===== config.mk =====
export PLATFORM = asap7
export DESIGN_NAME = fpcvt_pipe
export DESIGN_NICKNAME = d
export VERILOG_FILES = /design/src/rtl/fpcvt_pkg.sv /design/src/rtl/fpcvt_lzc.sv /design/src/rtl/fpcvt_pipe.sv
export SDC_FILE = /design/constraint.sdc
export NUM_CORES = 1
export LEC_CHECK = 0
export ABC_AREA = 1
export BUFFER_PORTS_ARGS = -buffer_cell BUFx3_ASAP7_75t_R
export CAP_MARGIN = 20
export CORE_MARGIN = 2
export CORE_UTILIZATION = 40
export CORNER = BC
export DETAILED_ROUTE_END_ITERATION = 10
export PLACE_DENSITY_LB_ADDON = 0.15
export SYNTH_ARGS = -nofsm -noshare
export SYNTH_HDL_FRONTEND = slang
export SYNTH_HIERARCHICAL = 1
export SYNTH_MINIMUM_KEEP_SIZE = 0
export SYNTH_SLANG_ARGS = --single-unit

===== constraint.sdc =====
# times in ps, capacitances in fF
create_clock -name clk -period 703 [get_ports clk]
set_input_delay 35.15 -clock clk [delete_from_list [all_inputs] [get_ports clk]]
set_output_delay 35.15 -clock clk [all_outputs]
set_load 5 [all_outputs]

===== src/rtl/fpcvt_pkg.sv =====
// Shared widths and derived constants for the pipelined linear-to-float converter.
package fpcvt_pkg;

  localparam int DEF_IN_W  = 12;
  localparam int DEF_EXP_W = 3;
  localparam int DEF_SIG_W = 4;
  localparam int DEF_CNT_W = 16;

  function automatic int exp_max(input int exp_w);
    return (1 << exp_w) - 1;
  endfunction

  // Exponent of a magnitude whose MSB sits just below the sign bit, plus one.
  function automatic int exp_bias(input int in_w, input int sig_w);
    return in_w - sig_w;
  endfunction

endpackage


===== src/rtl/fpcvt_lzc.sv =====
// Combinational leading-zero counter; an all-zero input reports W.
module fpcvt_lzc
  import fpcvt_pkg::*;
#(
  parameter int W  = DEF_IN_W,
  parameter int CW = $clog2(W + 1)
) (
  input  logic [W-1:0]  data_i,
  output logic [CW-1:0] count_o
);

  // Ascending scan: the highest set bit is the last to overwrite the count.
  always_comb begin
    count_o = CW'(W);
    for (int i = 0; i < W; i++) begin
      if (data_i[i]) begin
        count_o = CW'(W - 1 - i);
      end
    end
  end

endmodule


===== src/rtl/fpcvt_pipe.sv =====
// Three-stage valid/ready linear-to-float converter with rounding, saturation
// and a sticky saturation-event counter.
module fpcvt_pipe
  import fpcvt_pkg::*;
#(
  parameter int IN_W  = DEF_IN_W,
  parameter int EXP_W = DEF_EXP_W,
  parameter int SIG_W = DEF_SIG_W,
  parameter int CNT_W = DEF_CNT_W
) (
  input  logic             clk,
  input  logic             rst_n,
  input  logic             in_valid,
  output logic             in_ready,
  input  logic [IN_W-1:0]  in_data,
  input  logic             in_round,
  output logic             out_valid,
  input  logic             out_ready,
  output logic             out_sign,
  output logic [EXP_W-1:0] out_exp,
  output logic [SIG_W-1:0] out_sig,
  output logic             out_sat,
  output logic [CNT_W-1:0] sat_count,
  input  logic             sat_clr
);

  localparam int LZ_W = $clog2(IN_W + 1);
  localparam int BIAS = exp_bias(IN_W, SIG_W);
  localparam int EMAX = exp_max(EXP_W);
  localparam logic [LZ_W-1:0]  BIAS_L   = LZ_W'(BIAS);
  localparam logic [EXP_W:0]   EMAX_EXT = (EXP_W + 1)'(EMAX);

  logic load1, load2, load3;

  logic             v1_q, s1_sign_q, s1_sat_q, s1_round_q;
  logic [IN_W-1:0]  s1_mag_q;
  logic             neg_max;
  logic [IN_W-1:0]  mag_d;

  logic             v2_q, s2_sign_q, s2_sat_q, s2_round_q, s2_rbit_q;
  logic [EXP_W-1:0] s2_exp_q;
  logic [SIG_W-1:0] s2_sig_q;
  logic [LZ_W-1:0]  lz, e_full;
  logic [EXP_W-1:0] exp2_d;
  logic [SIG_W-1:0] sig2_d;
  logic             rbit2_d;

  logic             out_valid_q, out_sign_q, out_sat_q;
  logic [EXP_W-1:0] out_exp_q, exp3_d;
  logic [SIG_W-1:0] out_sig_q, sig3_d;
  logic             sat3_d;
  logic [SIG_W:0]   sum3;
  logic [EXP_W:0]   e_ext;

  logic [CNT_W-1:0] sat_cnt_q, sat_cnt_d;

  // A stage loads when empty or when its contents move on this edge.
  assign load3    = !out_valid_q || out_ready;
  assign load2    = !v2_q || load3;
  assign load1    = !v1_q || load2;
  assign in_ready = load1;

  always_comb begin
    neg_max = (in_data == {1'b1, {(IN_W-1){1'b0}}});
    mag_d   = in_data[IN_W-1] ? -in_data : in_data;
    if (neg_max) begin
      mag_d = {1'b0, {(IN_W-1){1'b1}}};
    end
  end

  always_ff @(posedge clk or negedge rst_n) begin
    if (!rst_n) begin
      v1_q       <= 1'b0;
      s1_sign_q  <= 1'b0;
      s1_sat_q   <= 1'b0;
      s1_round_q <= 1'b0;
      s1_mag_q   <= '0;
    end else if (load1) begin
      v1_q       <= in_valid;
      s1_sign_q  <= in_data[IN_W-1];
      s1_sat_q   <= neg_max;
      s1_round_q <= in_round;
      s1_mag_q   <= mag_d;
    end
  end

  fpcvt_lzc #(
    .W  (IN_W),
    .CW (LZ_W)
  ) u_lzc (
    .data_i  (s1_mag_q),
    .count_o (lz)
  );

  // Shift just far enough that the magnitude fits SIG_W bits; r is the first dropped bit.
  always_comb begin
    e_full  = (lz < BIAS_L) ? (BIAS_L - lz) : '0;
    exp2_d  = EXP_W'(e_full);
    sig2_d  = SIG_W'(s1_mag_q >> e_full);
    rbit2_d = (e_full != '0) ? 1'(s1_mag_q >> (e_full - LZ_W'(1))) : 1'b0;
  end

  always_ff @(posedge clk or negedge rst_n) begin
    if (!rst_n) begin
      v2_q       <= 1'b0;
      s2_sign_q  <= 1'b0;
      s2_sat_q   <= 1'b0;
      s2_round_q <= 1'b0;
      s2_rbit_q  <= 1'b0;
      s2_exp_q   <= '0;
      s2_sig_q   <= '0;
    end else if (load2) begin
      v2_q       <= v1_q;
      s2_sign_q  <= s1_sign_q;
      s2_sat_q   <= s1_sat_q;
      s2_round_q <= s1_round_q;
      s2_rbit_q  <= rbit2_d;
      s2_exp_q   <= exp2_d;
      s2_sig_q   <= sig2_d;
    end
  end

  // A carry out of the significand renormalises; exponent overflow clamps to max.
  always_comb begin
    sum3   = {1'b0, s2_sig_q} + {{SIG_W{1'b0}}, s2_round_q & s2_rbit_q};
    sig3_d = sum3[SIG_W-1:0];
    e_ext  = {1'b0, s2_exp_q};
    sat3_d = s2_sat_q;
    if (sum3[SIG_W]) begin
      sig3_d = {1'b1, {(SIG_W-1){1'b0}}};
      e_ext  = {1'b0, s2_exp_q} + {{EXP_W{1'b0}}, 1'b1};
    end
    exp3_d = e_ext[EXP_W-1:0];
    if (e_ext > EMAX_EXT) begin
      exp3_d = EXP_W'(EMAX);
      sig3_d = '1;
      sat3_d = 1'b1;
    end
  end

  always_ff @(posedge clk or negedge rst_n) begin
    if (!rst_n) begin
      out_valid_q <= 1'b0;
      out_sign_q  <= 1'b0;
      out_exp_q   <= '0;
      out_sig_q   <= '0;
      out_sat_q   <= 1'b0;
    end else if (load3) begin
      out_valid_q <= v2_q;
      out_sign_q  <= s2_sign_q;
      out_exp_q   <= exp3_d;
      out_sig_q   <= sig3_d;
      out_sat_q   <= sat3_d;
    end
  end

  always_comb begin
    sat_cnt_d = sat_cnt_q;
    if (sat_clr) begin
      sat_cnt_d = '0;
    end else if (out_valid_q && out_ready && out_sat_q && !(&sat_cnt_q)) begin
      sat_cnt_d = sat_cnt_q + {{(CNT_W-1){1'b0}}, 1'b1};
    end
  end

  always_ff @(posedge clk or negedge rst_n) begin
    if (!rst_n) begin
      sat_cnt_q <= '0;
    end else begin
      sat_cnt_q <= sat_cnt_d;
    end
  end

  assign out_valid = out_valid_q;
  assign out_sign  = out_sign_q;
  assign out_exp   = out_exp_q;
  assign out_sig   = out_sig_q;
  assign out_sat   = out_sat_q;
  assign sat_count = sat_cnt_q;

endmodule

==> summary.txt, run 1 <==
Timing
  – RSZ-0062 raised after global routing: no
  – Final WS setup: 390 ps
  – Finish-stage setup viols: 0
  – Period minus WS final: 313 ps
  – Hold slack: -0.325 ps
  – Slew HR: 58.4%
  – Fin. Hold Viols: 1
  – Max Fclk: 3190 MHz
  – Worst Tran Pin Value: 133 ps
  – Final period util: 44.6%
  – Setup tns final: 0 ps
  – Fin. max-slew vios: 0
  – Clock Skew: 3.62 ps

Floorplan
  – Die width: 15.8 um
  – Core area: 136 sq um
  – Initial Util: 40.8%
  – DIE AREA: 249 sq um
  – Ports: 45
  – Die Ht: 15.8 um
  – FP Rows: 43

Clock network
  – CTS tree: built
  – Post-CTS Setup Bufs: 0
  – CTS buffer count: 5
  – Clock transition at the registers of the reported paths: 23 ps
  – Clock latency at the later pin of the worst-skew pair: 45 ps
  – CTS H-Tree Depth: 2
  – Max Root-Sink Buffers: 2
  – Clock sinks: 53
  – CTS Root Cell: BUFx4

Critical path
  – Max FO, Critical Path: 11
  – Worst setup SP type: register
  – Worst R2R Setup Slack: 390 ps
  – Setup crit end kind: register
  – Cell family with most CP delay: simple AND/OR/NAND/NOR gates
  – Reg-to-reg startpoint: s1_mag_q[4]
  – Cell Chain, Critical Path: INVx1 > NOR2x1 > AND3x2 > AND4x1 > INVx1 > NAND2x1 > NAND2x1 > NAND2x1 > NAND2x1 > AOI21x1 > OAI21x1 > NAND2x1
  – CP bufs+invs: 2
  – Worst setup path start: s1_mag_q[4]
  – Worst path slowest cell: DFFASRHQNx1
  – Worst flop-to-flop path endpoint: s2_sig_q[1]
  – CP peak stage delay: 55 ps
  – CP required: 734 ps
  – Crit path DAT: 345 ps
  – Most common cell on crit path: NAND2x1
  – Reg2Reg Depth: 12
  – Kind of critical path: register to register

Placement
  – I/O Buffers: 44
  – Hpwl dp: 773 um
  – Place WS: 396 ps
  – RD Place Congestion: 0.538

Synthesis
  – Most common cell in the netlist: INVx1
  – Largest area contributor in the netlist: DFFASRHQNx1
  – Synth unique cells: 31
  – Warnings, synthesis: 33
  – #FFs+latches synth: 53
  – Avg Inst Size Synth: 0.128 sq um
  – Post-synthesis cell area: 55.5 sq um
  – Cells after Synth: 433
  – Top post-synthesis cells by area: DFFASRHQNx1, NOR2x1, NAND2x1
  – Ys async rst share: 100%
  – Seq/Total Area, Yosys: 36.2%
  – Yosys top cell area share: 36.2%
  – Most used flip-flop cell after synthesis: DFFASRHQNx1
  – Synth top cells by count: INVx1, NOR2x1, DFFASRHQNx1, NAND2x1, OAI21x1

Cells and area
  – Reg area: 20.1 sq um
  – Final net count: 545
  – Multi-input logic area: 30.4 sq um
  – Finished Core Util: 46.9%
  – Area grow syn2layout: 15.1%
  – Diode count: 0
  – # fillers: 741
  – Share of layout cells above drive strength 1: 20.8%

Pwr
  – PD cells: 5410 nW/um^2
  – Tot Pwr: 345 uW
  – Static leakage: 0.0312 uW
  – Max VDD drop: 1.32 mV

Status
  – Status: finished, violations left
  – Violated checks: negative hold slack

Routing
  – M3 Wirelength: 449 um
  – Routed length per placed instance: 1.54 um
  – DRT iter0 DRCs: 49
  – DR top layer: M5
  – DR vias: 3600
  – Routed Antenna Nets: 0
  – DRC: 0
  – M2 WL: 422 um
  – Post-DR vias/cell: 5.86
  – Routed wire length: 948 um
  – M4 WL post-DR: 61 um
  – Initial DRT Pass Iterations: 3

Worst hold path
  – HP Class: input port to asynchronous set/reset pin

Global routing
  – First-pass GRT wire length: 1610 um
  – Total GRT Usage: 4.81%
  – Vias in the first global route: 3379
  – Total grt overflow: 0
  – Largest net degree at the start of global routing: 54

Job
  – Max-Cap Viols: 0
==> kinds of logic after synthesis <==
family                 after synthesis  share of synthesized area [%]
flip-flops                          53                           36.2
XOR/XNOR                            12                           3.47
AND/OR/NAND/NOR                    169                           28.9
other                                2                          0.158
buffers and inverters               87                           8.85
AO/OA/AOI/OAI                      110                           22.4
==> through the flow <==
step | instance area, sq um | cells
2_1_floorplan | 57.9 | 487
3_3_place_gp | 62.6 | 604
3_5_place_dp | 62.6 | 604
4_1_cts | 63.8 | 613
5_1_grt | 63.8 | 614
6_report | 63.8 | 614
==> report_power, final <==
group	switching, uW	total [uW]	internal [uW]
sequential	13.6	123	109
clock	36.5	73.8	37.3
combinational	92.3	149	56.2
total	142	345	203
==> final cells by class <==
| class | count | area share, % |
|---|---|---|
| multi-input cells | 291 | 47.6 |
| repair buffers | 46 | 6.26 |
| clock inverters | 1 | 0.137 |
| tie cells | 56 | 3.84 |
| clock buffers | 7 | 1.53 |
| inverters | 74 | 5.23 |
| well taps | 86 | 3.93 |
| flip-flops and latches | 53 | 31.5 |
==> state kept, by name (all words and copies together), names as in the netlist, 3 cells and up <==
name and flops:
sat_count 16, s1_mag_q 11, out_sig 4, s2_sig_q 4, out_exp 3, s2_exp_q 3
==> worst max-delay path by stage <==
stage          slack [ps]  cells after the start     endpoint
2_1_floorplan         435                     16  s2_sig_q[0]
3_3_place_gp          394                     12  s2_sig_q[1]
3_5_place_dp          396                     12  s2_sig_q[1]
4_1_cts               392                     12  s2_sig_q[1]
5_1_grt               376                     12  s2_sig_q[1]
6_report              390                     12  s2_sig_q[1]
==> layout by cell type, fill, tap and decap left out, drive strengths merged <==
master,n
OR4,3
XNOR2,2
OA21,10
BUF,53
AO21,24
OAI21,37
XOR2,10
AND3,16
TIELO,3
NAND2,54
INV,75
NOR2,70
DFFASRHQN,53
AND4,3
AOI211,2
AOI22,11
AOI21,26
NAND3,6
AND2,14
OR2,3
TIEHI,53
==> layer usage <==
metal,track usage [%],up-vias
M3,9.31,107
M2,11.6,1974
M5,1.15,0
M7,0,-
M6,0,0
M4,1.36,21
M1,-,1498
==> timing repair <==
action	in CTS	in global routing
resized for setup	0	0
endpoints found under the setup margin	0	0
hold buffers	1	1
hold endpoints to repair	1	1
==> worst register-to-register path, stage by stage (launching register included) <==
cell and delay (ps):
DFFASRHQNx1 55, INVx1 19, NOR2x1 13, AND3x2 24
AND4x1 39, INVx1 25, NAND2x1 47, NAND2x1 19
NAND2x1 19, NAND2x1 10, AOI21x1 10, OAI21x1 10
NAND2x1 9
No activity file was read; power rests on OpenSTA's default activity.
==> run 2: changes to the inputs <==
Clock period 703 ps to 320 ps, I/O delays scaled along.
==> run 2 against run 1 <==
Largest cell class unchanged. Combinational power grew 130%. Non-clock buffer count grew 28. Power grew 110%. Sequential share of layout area shrank 0.87 points. Sequential power grew 120%. Hold slack gained 1.5 ps. Clock skew grew 0.34 ps. Die area is the same. Critical path depth grew 4. Setup slack lost 370 ps. Highest routed layer unchanged. Count of clock-buffer cells in the layout shrank 2. The run now ends clean. Critical endpoint unchanged.
==> summary.txt, run 2 (synthesis gave the netlist of run 1 again) <==
Worst hold path
  – Hold-critical path depth: 4
  – HP Class: input port to register

Critical path
  – Worst flop-to-flop path endpoint: s2_sig_q[1]
  – CP required: 351 ps (-383 ps)
  – Worst setup path start: s1_mag_q[1]
  – Crit path DAT: 335 ps (-10 ps)
  – Worst R2R Setup Slack: 16 ps (-373 ps)
  – Reg-to-reg startpoint: s1_mag_q[1]
  – Worst setup SP type: register
  – Worst setup endpoint: s2_sig_q[1]
  – Setup crit end kind: register
  – Kind of critical path: register to register
  – Reg2Reg Depth: 16 (+4)
  – Max FO, Critical Path: 11 (unchanged)

Clock network
  – CTS tree: built
  – Clock transition at the registers of the reported paths: 23 ps (about the same)
  – CTS H-Tree Depth: 2 (unchanged)
  – Clock latency at the later pin of the worst-skew pair: 46 ps (about the same)
  – CTS buffer count: 5 (unchanged)
  – Resized Gates After CTS: 0 (unchanged)
  – Quantity of hold-fixing buffers added after cts: 24 (+23)
  – CTS Root Cell: BUFx4
  – Max Root-Sink Buffers: 2 (unchanged)
  – Post-CTS Setup Bufs: 0 (unchanged)
  – Clock sinks: 53 (unchanged)

Job
  – Max-Cap Viols: 0 (unchanged)

Timing
  – Finish-stage setup viols: 0 (unchanged)
  – Period minus WS final: 304 ps (-9.77 ps)
  – Final period util: 94.8% (+50 points)
  – Worst Tran Pin Value: 108 ps (-25.4 ps)
  – Clock Skew: 3.96 ps (+0.335 ps)
  – Max Fclk: 3290 MHz (+3.2%)
  – Slew HR: 66.3% (+7.9 points)
  – Setup tns final: 0 ps (unchanged)
  – Fin. max-slew vios: 0 (unchanged)
  – Fin. Hold Viols: 0 (-1)
  – RSZ-0062 raised after global routing: no

Routing
  – DRC: 0 (unchanged)
  – Routed length per placed instance: 1.54 um (about the same)
  – Post-DR vias/cell: 5.76 (-1.8%)
  – DRT iter0 DRCs: 61 (+24%)
  – Routed wire length: 991 um (+4.5%)
  – Routed Antenna Nets: 0 (unchanged)
  – DR vias: 3696 (+2.7%)
  – Initial DRT Pass Iterations: 3 (unchanged)

Cells and area
  – Multi-input logic area: 30.4 sq um (unchanged)
  – Area grow syn2layout: 18.3%
  – Max reg flops: 16 (unchanged)
  – Most frequent cells in the layout: INVx1, NOR2x1, DFFASRHQNx1, TIEHIx1
  – Diode count: 0 (unchanged)
  – Reg area: 20.1 sq um (unchanged)
  – # fillers: 780 (+5.3%)
  – Final net count: 573 (+5.1%)
  – Final Cell Area: 65.7 sq um (+2.9%)
  – Most common cell after layout, fill and taps aside: INVx1
  – Finished Core Util: 48.3% (+1.3 points)
  – Share of layout cells above drive strength 1: 24.8% (+4.0 points)

Global routing
  – Total GRT Usage: 5.04% (+0.23 points)
  – Total grt overflow: 0 (unchanged)
  – Largest net degree at the start of global routing: 45 (-17%)
  – First-pass GRT wire length: 1670 um (+3.5%)
  – Vias in the first global route: 3504 (+3.7%)

Placement
  – Placed cell areas: 63.2 sq um (+0.84%)
  – I/O Buffers: 44 (unchanged)
  – RD Place Congestion: 0.547 (+1.5%)
  – Hpwl dp: 791 um (+2.3%)

Floorplan
  – Die Ht: 15.8 um (unchanged)
  – Core area: 136 sq um (unchanged)
  – DIE AREA: 249 sq um (unchanged)
  – Die width: 15.8 um (unchanged)
  – Ports: 45 (unchanged)
  – FP Rows: 43 (unchanged)
  – Initial Util: 40.8% (unchanged)

Pwr
  – PD cells: 11200 nW/um^2 (+110%)
  – Max VDD drop: 3.33 mV (+150%)
  – Static leakage: 0.0323 uW (+3.5%)
  – Tot Pwr: 734 uW (+110%)

Status
  – Status: completed
-- run 2: report_power, final --
part	switching, uW	leakage (uW)	total, uW	internal, uW
registers	29.5	0.00592	270	240
clock network	84.2	0.000560	128	44.0
logic	206	0.0258	336	131
total	319	0.0323	734	415
-- run 2: through the flow --
stage	cells	hold slack (ps)	setup WS (ps)
2_1_floorplan	487	-0.903	52.3
3_3_place_gp	610	30.3	28.0
3_5_place_dp	610	30.4	21.9
4_1_cts	642	0.363	17.9
5_1_grt	642	0.215	0.995
6_report	642	1.14	16.5
-- run 2: final cells by class --
cell class | count | area share, %
tie cells | 56 | 3.73
repair buffers | 74 | 9.33
multi-input cells | 291 | 46.3
flip-flops and latches | 53 | 30.6
inverters | 74 | 5.08
clock buffers | 5 | 0.777
clock inverters | 3 | 0.377
well taps | 86 | 3.82
-- run 2: worst min-delay path by stage --
stage	start	to	slack, ps
5_1_grt	in_data[10]	s1_mag_q[10]	0.2
3_3_place_gp	in_round	s1_round_q	30
6_report	in_data[1]	s1_mag_q[1]	1
4_1_cts	sat_clr	sat_count[15]	0.4
2_1_floorplan	rst_n	out_exp[0]	-0.9
3_5_place_dp	in_round	s1_round_q	30
-- run 2: worst max-delay path: stages, from the launching register on --
cell and delay, ps:
DFFASRHQNx1 52, INVx1 20, INVx2 9, AOI21x1 8, OAI21x1 11, AOI21x1 9
OAI21x1 11, NAND2x1 8, AOI21x1 32, INVx1 13, NOR2x1 41, NAND2x1 17
NAND2x1 17, NAND2x1 10, AOI21x1 10, OAI21x1 9, NAND2x1 9
-- run 2: layer usage --
| layer | vias to the layer above | track usage, % | wire length, um |
|---|---|---|---|
| M4 | 17 | 1.63 | 58 |
| M6 | 0 | 0 | 0 |
| M1 | 1554 | - | - |
| M7 | - | 0 | 0 |
| M5 | 0 | 1.21 | 16 |
| M2 | 2038 | 11.4 | 425 |
| M3 | 87 | 10.2 | 490 |
==> run 3: changes to the inputs <==
Settings changed: CORE_MARGIN 2 to 1.5.
==> run 3 against run 2 <==
The run now ends with negative hold slack unresolved. Highest routed layer unchanged. Maximum frequency hardly changed. Critical endpoint unchanged. Final area is 0.18% higher. Power is 4.0% higher. Critical path type unchanged. Clock power is 23% higher.
==> summary.txt, run 3 (synthesis gave the netlist of run 1 again) <==
Status
  – Status: finished, violations left
  – Violated checks: negative hold slack

Cells and area
  – Share of layout cells above drive strength 1: 24.5% (-0.27 points)
  – # fillers: 752 (-3.6%)
  – Most frequent cells in the layout: INVx1, NOR2x1, DFFASRHQNx1, TIEHIx1
  – Finished Core Util: 48.4% (+0.086 points)
  – Diode count: 0 (unchanged)
  – Most common cell after layout, fill and taps aside: INVx1
  – Area grow syn2layout: 18.6%
  – Max reg flops: 16 (unchanged)
  – Final net count: 571 (-0.35%)

Critical path
  – Crit path DAT: 335 ps (about the same)
  – Kind of critical path: register to register
  – CP required: 351 ps (about the same)
  – Setup crit end kind: register
  – Worst setup SP type: register
  – Max FO, Critical Path: 11 (unchanged)

Timing
  – Fin. max-slew vios: 0 (unchanged)
  – Finish-stage setup viols: 0 (unchanged)
  – Fin. Hold Viols: 3 (+3)
  – Hold slack: -7.14 ps (-8.28 ps)
  – Max Fclk: 3290 MHz (about the same)
  – Final period util: 94.9% (about the same)
  – Clock Skew: 3.86 ps (-0.0967 ps)
  – Period minus WS final: 304 ps (+0.0147 ps)
  – RSZ-0062 raised after global routing: no
  – Worst Tran Pin Value: 162 ps (+54.4 ps)
  – Slew HR: 49.3% (-17 points)
  – Setup tns final: 0 ps (unchanged)

Worst hold path
  – HP Class: input port to asynchronous set/reset pin

Clock network
  – Post-CTS Setup Bufs: 0 (unchanged)
  – CTS buffer count: 5 (unchanged)
  – Clock transition at the registers of the reported paths: 23 ps (about the same)
  – CTS Root Cell: BUFx4
  – CTS tree: built
  – Clock latency at the later pin of the worst-skew pair: 46 ps (about the same)
  – CTS H-Tree Depth: 2 (unchanged)
  – Max Root-Sink Buffers: 2 (unchanged)
  – Clock sinks: 53 (unchanged)

Pwr
  – Max VDD drop: 4.31 mV (+29%)
  – PD cells: 11600 nW/um^2 (+3.8%)
  – Static leakage: 0.0325 uW (+0.61%)

Global routing
  – Vias in the first global route: 3461 (-1.2%)
  – Total grt overflow: 0 (unchanged)
  – First-pass GRT wire length: 1610 um (-3.1%)
  – Largest net degree at the start of global routing: 49 (+8.9%)
  – Total GRT Usage: 5.62% (+0.59 points)

Floorplan
  – Initial Util: 40.8% (unchanged)
  – Ports: 45 (unchanged)
  – Core area: 136 sq um (unchanged)
  – DIE AREA: 218 sq um (-12%)
  – FP Rows: 43 (unchanged)
  – Die Ht: 14.8 um (-6.3%)
  – Die width: 14.8 um (-6.3%)

Routing
  – DRT iter0 DRCs: 44 (-28%)
  – Routed Antenna Nets: 0 (unchanged)
  – DR vias: 3692 (-0.11%)
  – DRC: 0 (unchanged)
  – Routed wire length: 959 um (-3.2%)
  – Routed length per placed instance: 1.50 um (-2.9%)
  – Initial DRT Pass Iterations: 2 (-1)
  – Post-DR vias/cell: 5.77 (+0.20%)

Placement
  – Hpwl dp: 760 um (-4.0%)
  – I/O Buffers: 44 (unchanged)
  – RD Place Congestion: 0.525 (-3.9%)

Job
  – Max-Cap Viols: 0 (unchanged)
==> run 3: changes by cell type in the layout (fill, tap and decap cells not counted) <==
cell    delta
BUFx2      -2
INVx3      -2
BUFx8      +1
BUFx12     +1
==> run 3: path summary, 6_finish.rpt <==
path	from	end	slack [ps]	depth (start not counted)
worst max-delay path	s1_mag_q[1]	s2_sig_q[1]	16	16
max in group asynchronous	rst_n	sat_count[15]	274	4
worst min register to register	v2_q	out_valid	37	1
worst max register to register	s1_mag_q[1]	s2_sig_q[1]	16	16
min in group clk	in_data[3]	s1_mag_q[3]	1	4
worst min-delay path	rst_n	sat_count[10]	-7	3
==> run 3: what timing repair did <==
item                                   4_1_cts  5_1_grt
resized for setup                            0        0
endpoints found under the hold margin       72        0
hold buffers                                22        0
==> run 3: layout make-up <==
cell class                      instances  area, sq um  share of cell area [%]
Multi-Input combinational cell        291         30.4                    46.2
Clock inverter                          1        0.102                   0.155
Inverter                               74         3.34                    5.08
Timing Repair Buffer                   72         5.98                    9.09
Tie cell                               56         2.45                    3.72
Clock buffer                            7        0.919                    1.40
Sequential cell                        53         20.1                    30.5
Tap cell                               86         2.51                    3.81
==> run 3: worst max-delay path: stages (launching register included) <==
cell and delay [ps]:
DFFASRHQNx1 52, INVx1 21, INVx2 9, AOI21x1 8
OAI21x1 11, AOI21x1 9, OAI21x1 11, NAND2x1 8
AOI21x1 32, INVx1 13, NOR2x1 40, NAND2x1 17
NAND2x1 17, NAND2x1 10, AOI21x1 10, OAI21x1 9
NAND2x1 9
==> run 3: stage by stage <==
step,cell area [sq um],total power (uW),std cells,setup WS [ps],hold slack [ps]
after floorplan,57.9,555,487,52.3,-0.903
after global placement,63.2,607,610,28.1,30.3
after detailed placement,63.2,609,610,21.0,30.7
after CTS,65.8,771,640,16.8,0.298
after global routing,65.8,796,640,2.40,0.630
final,65.8,764,640,16.5,-7.14
==> run 3: where the power goes <==
part	switching (uW)	internal, uW	leakage (uW)
registers	29.4	240	0.00592
logic	205	131	0.0257
clock network	82.9	75.5	0.000843
total	317	446	0.0325
==> run 3: layer usage <==
metal | track usage, % | routed length [um]
M7 | 0 | 0
M6 | 0 | 0
M5 | 1.39 | 18
M4 | 1.41 | 47
M3 | 11.1 | 449
M2 | 13.5 | 443
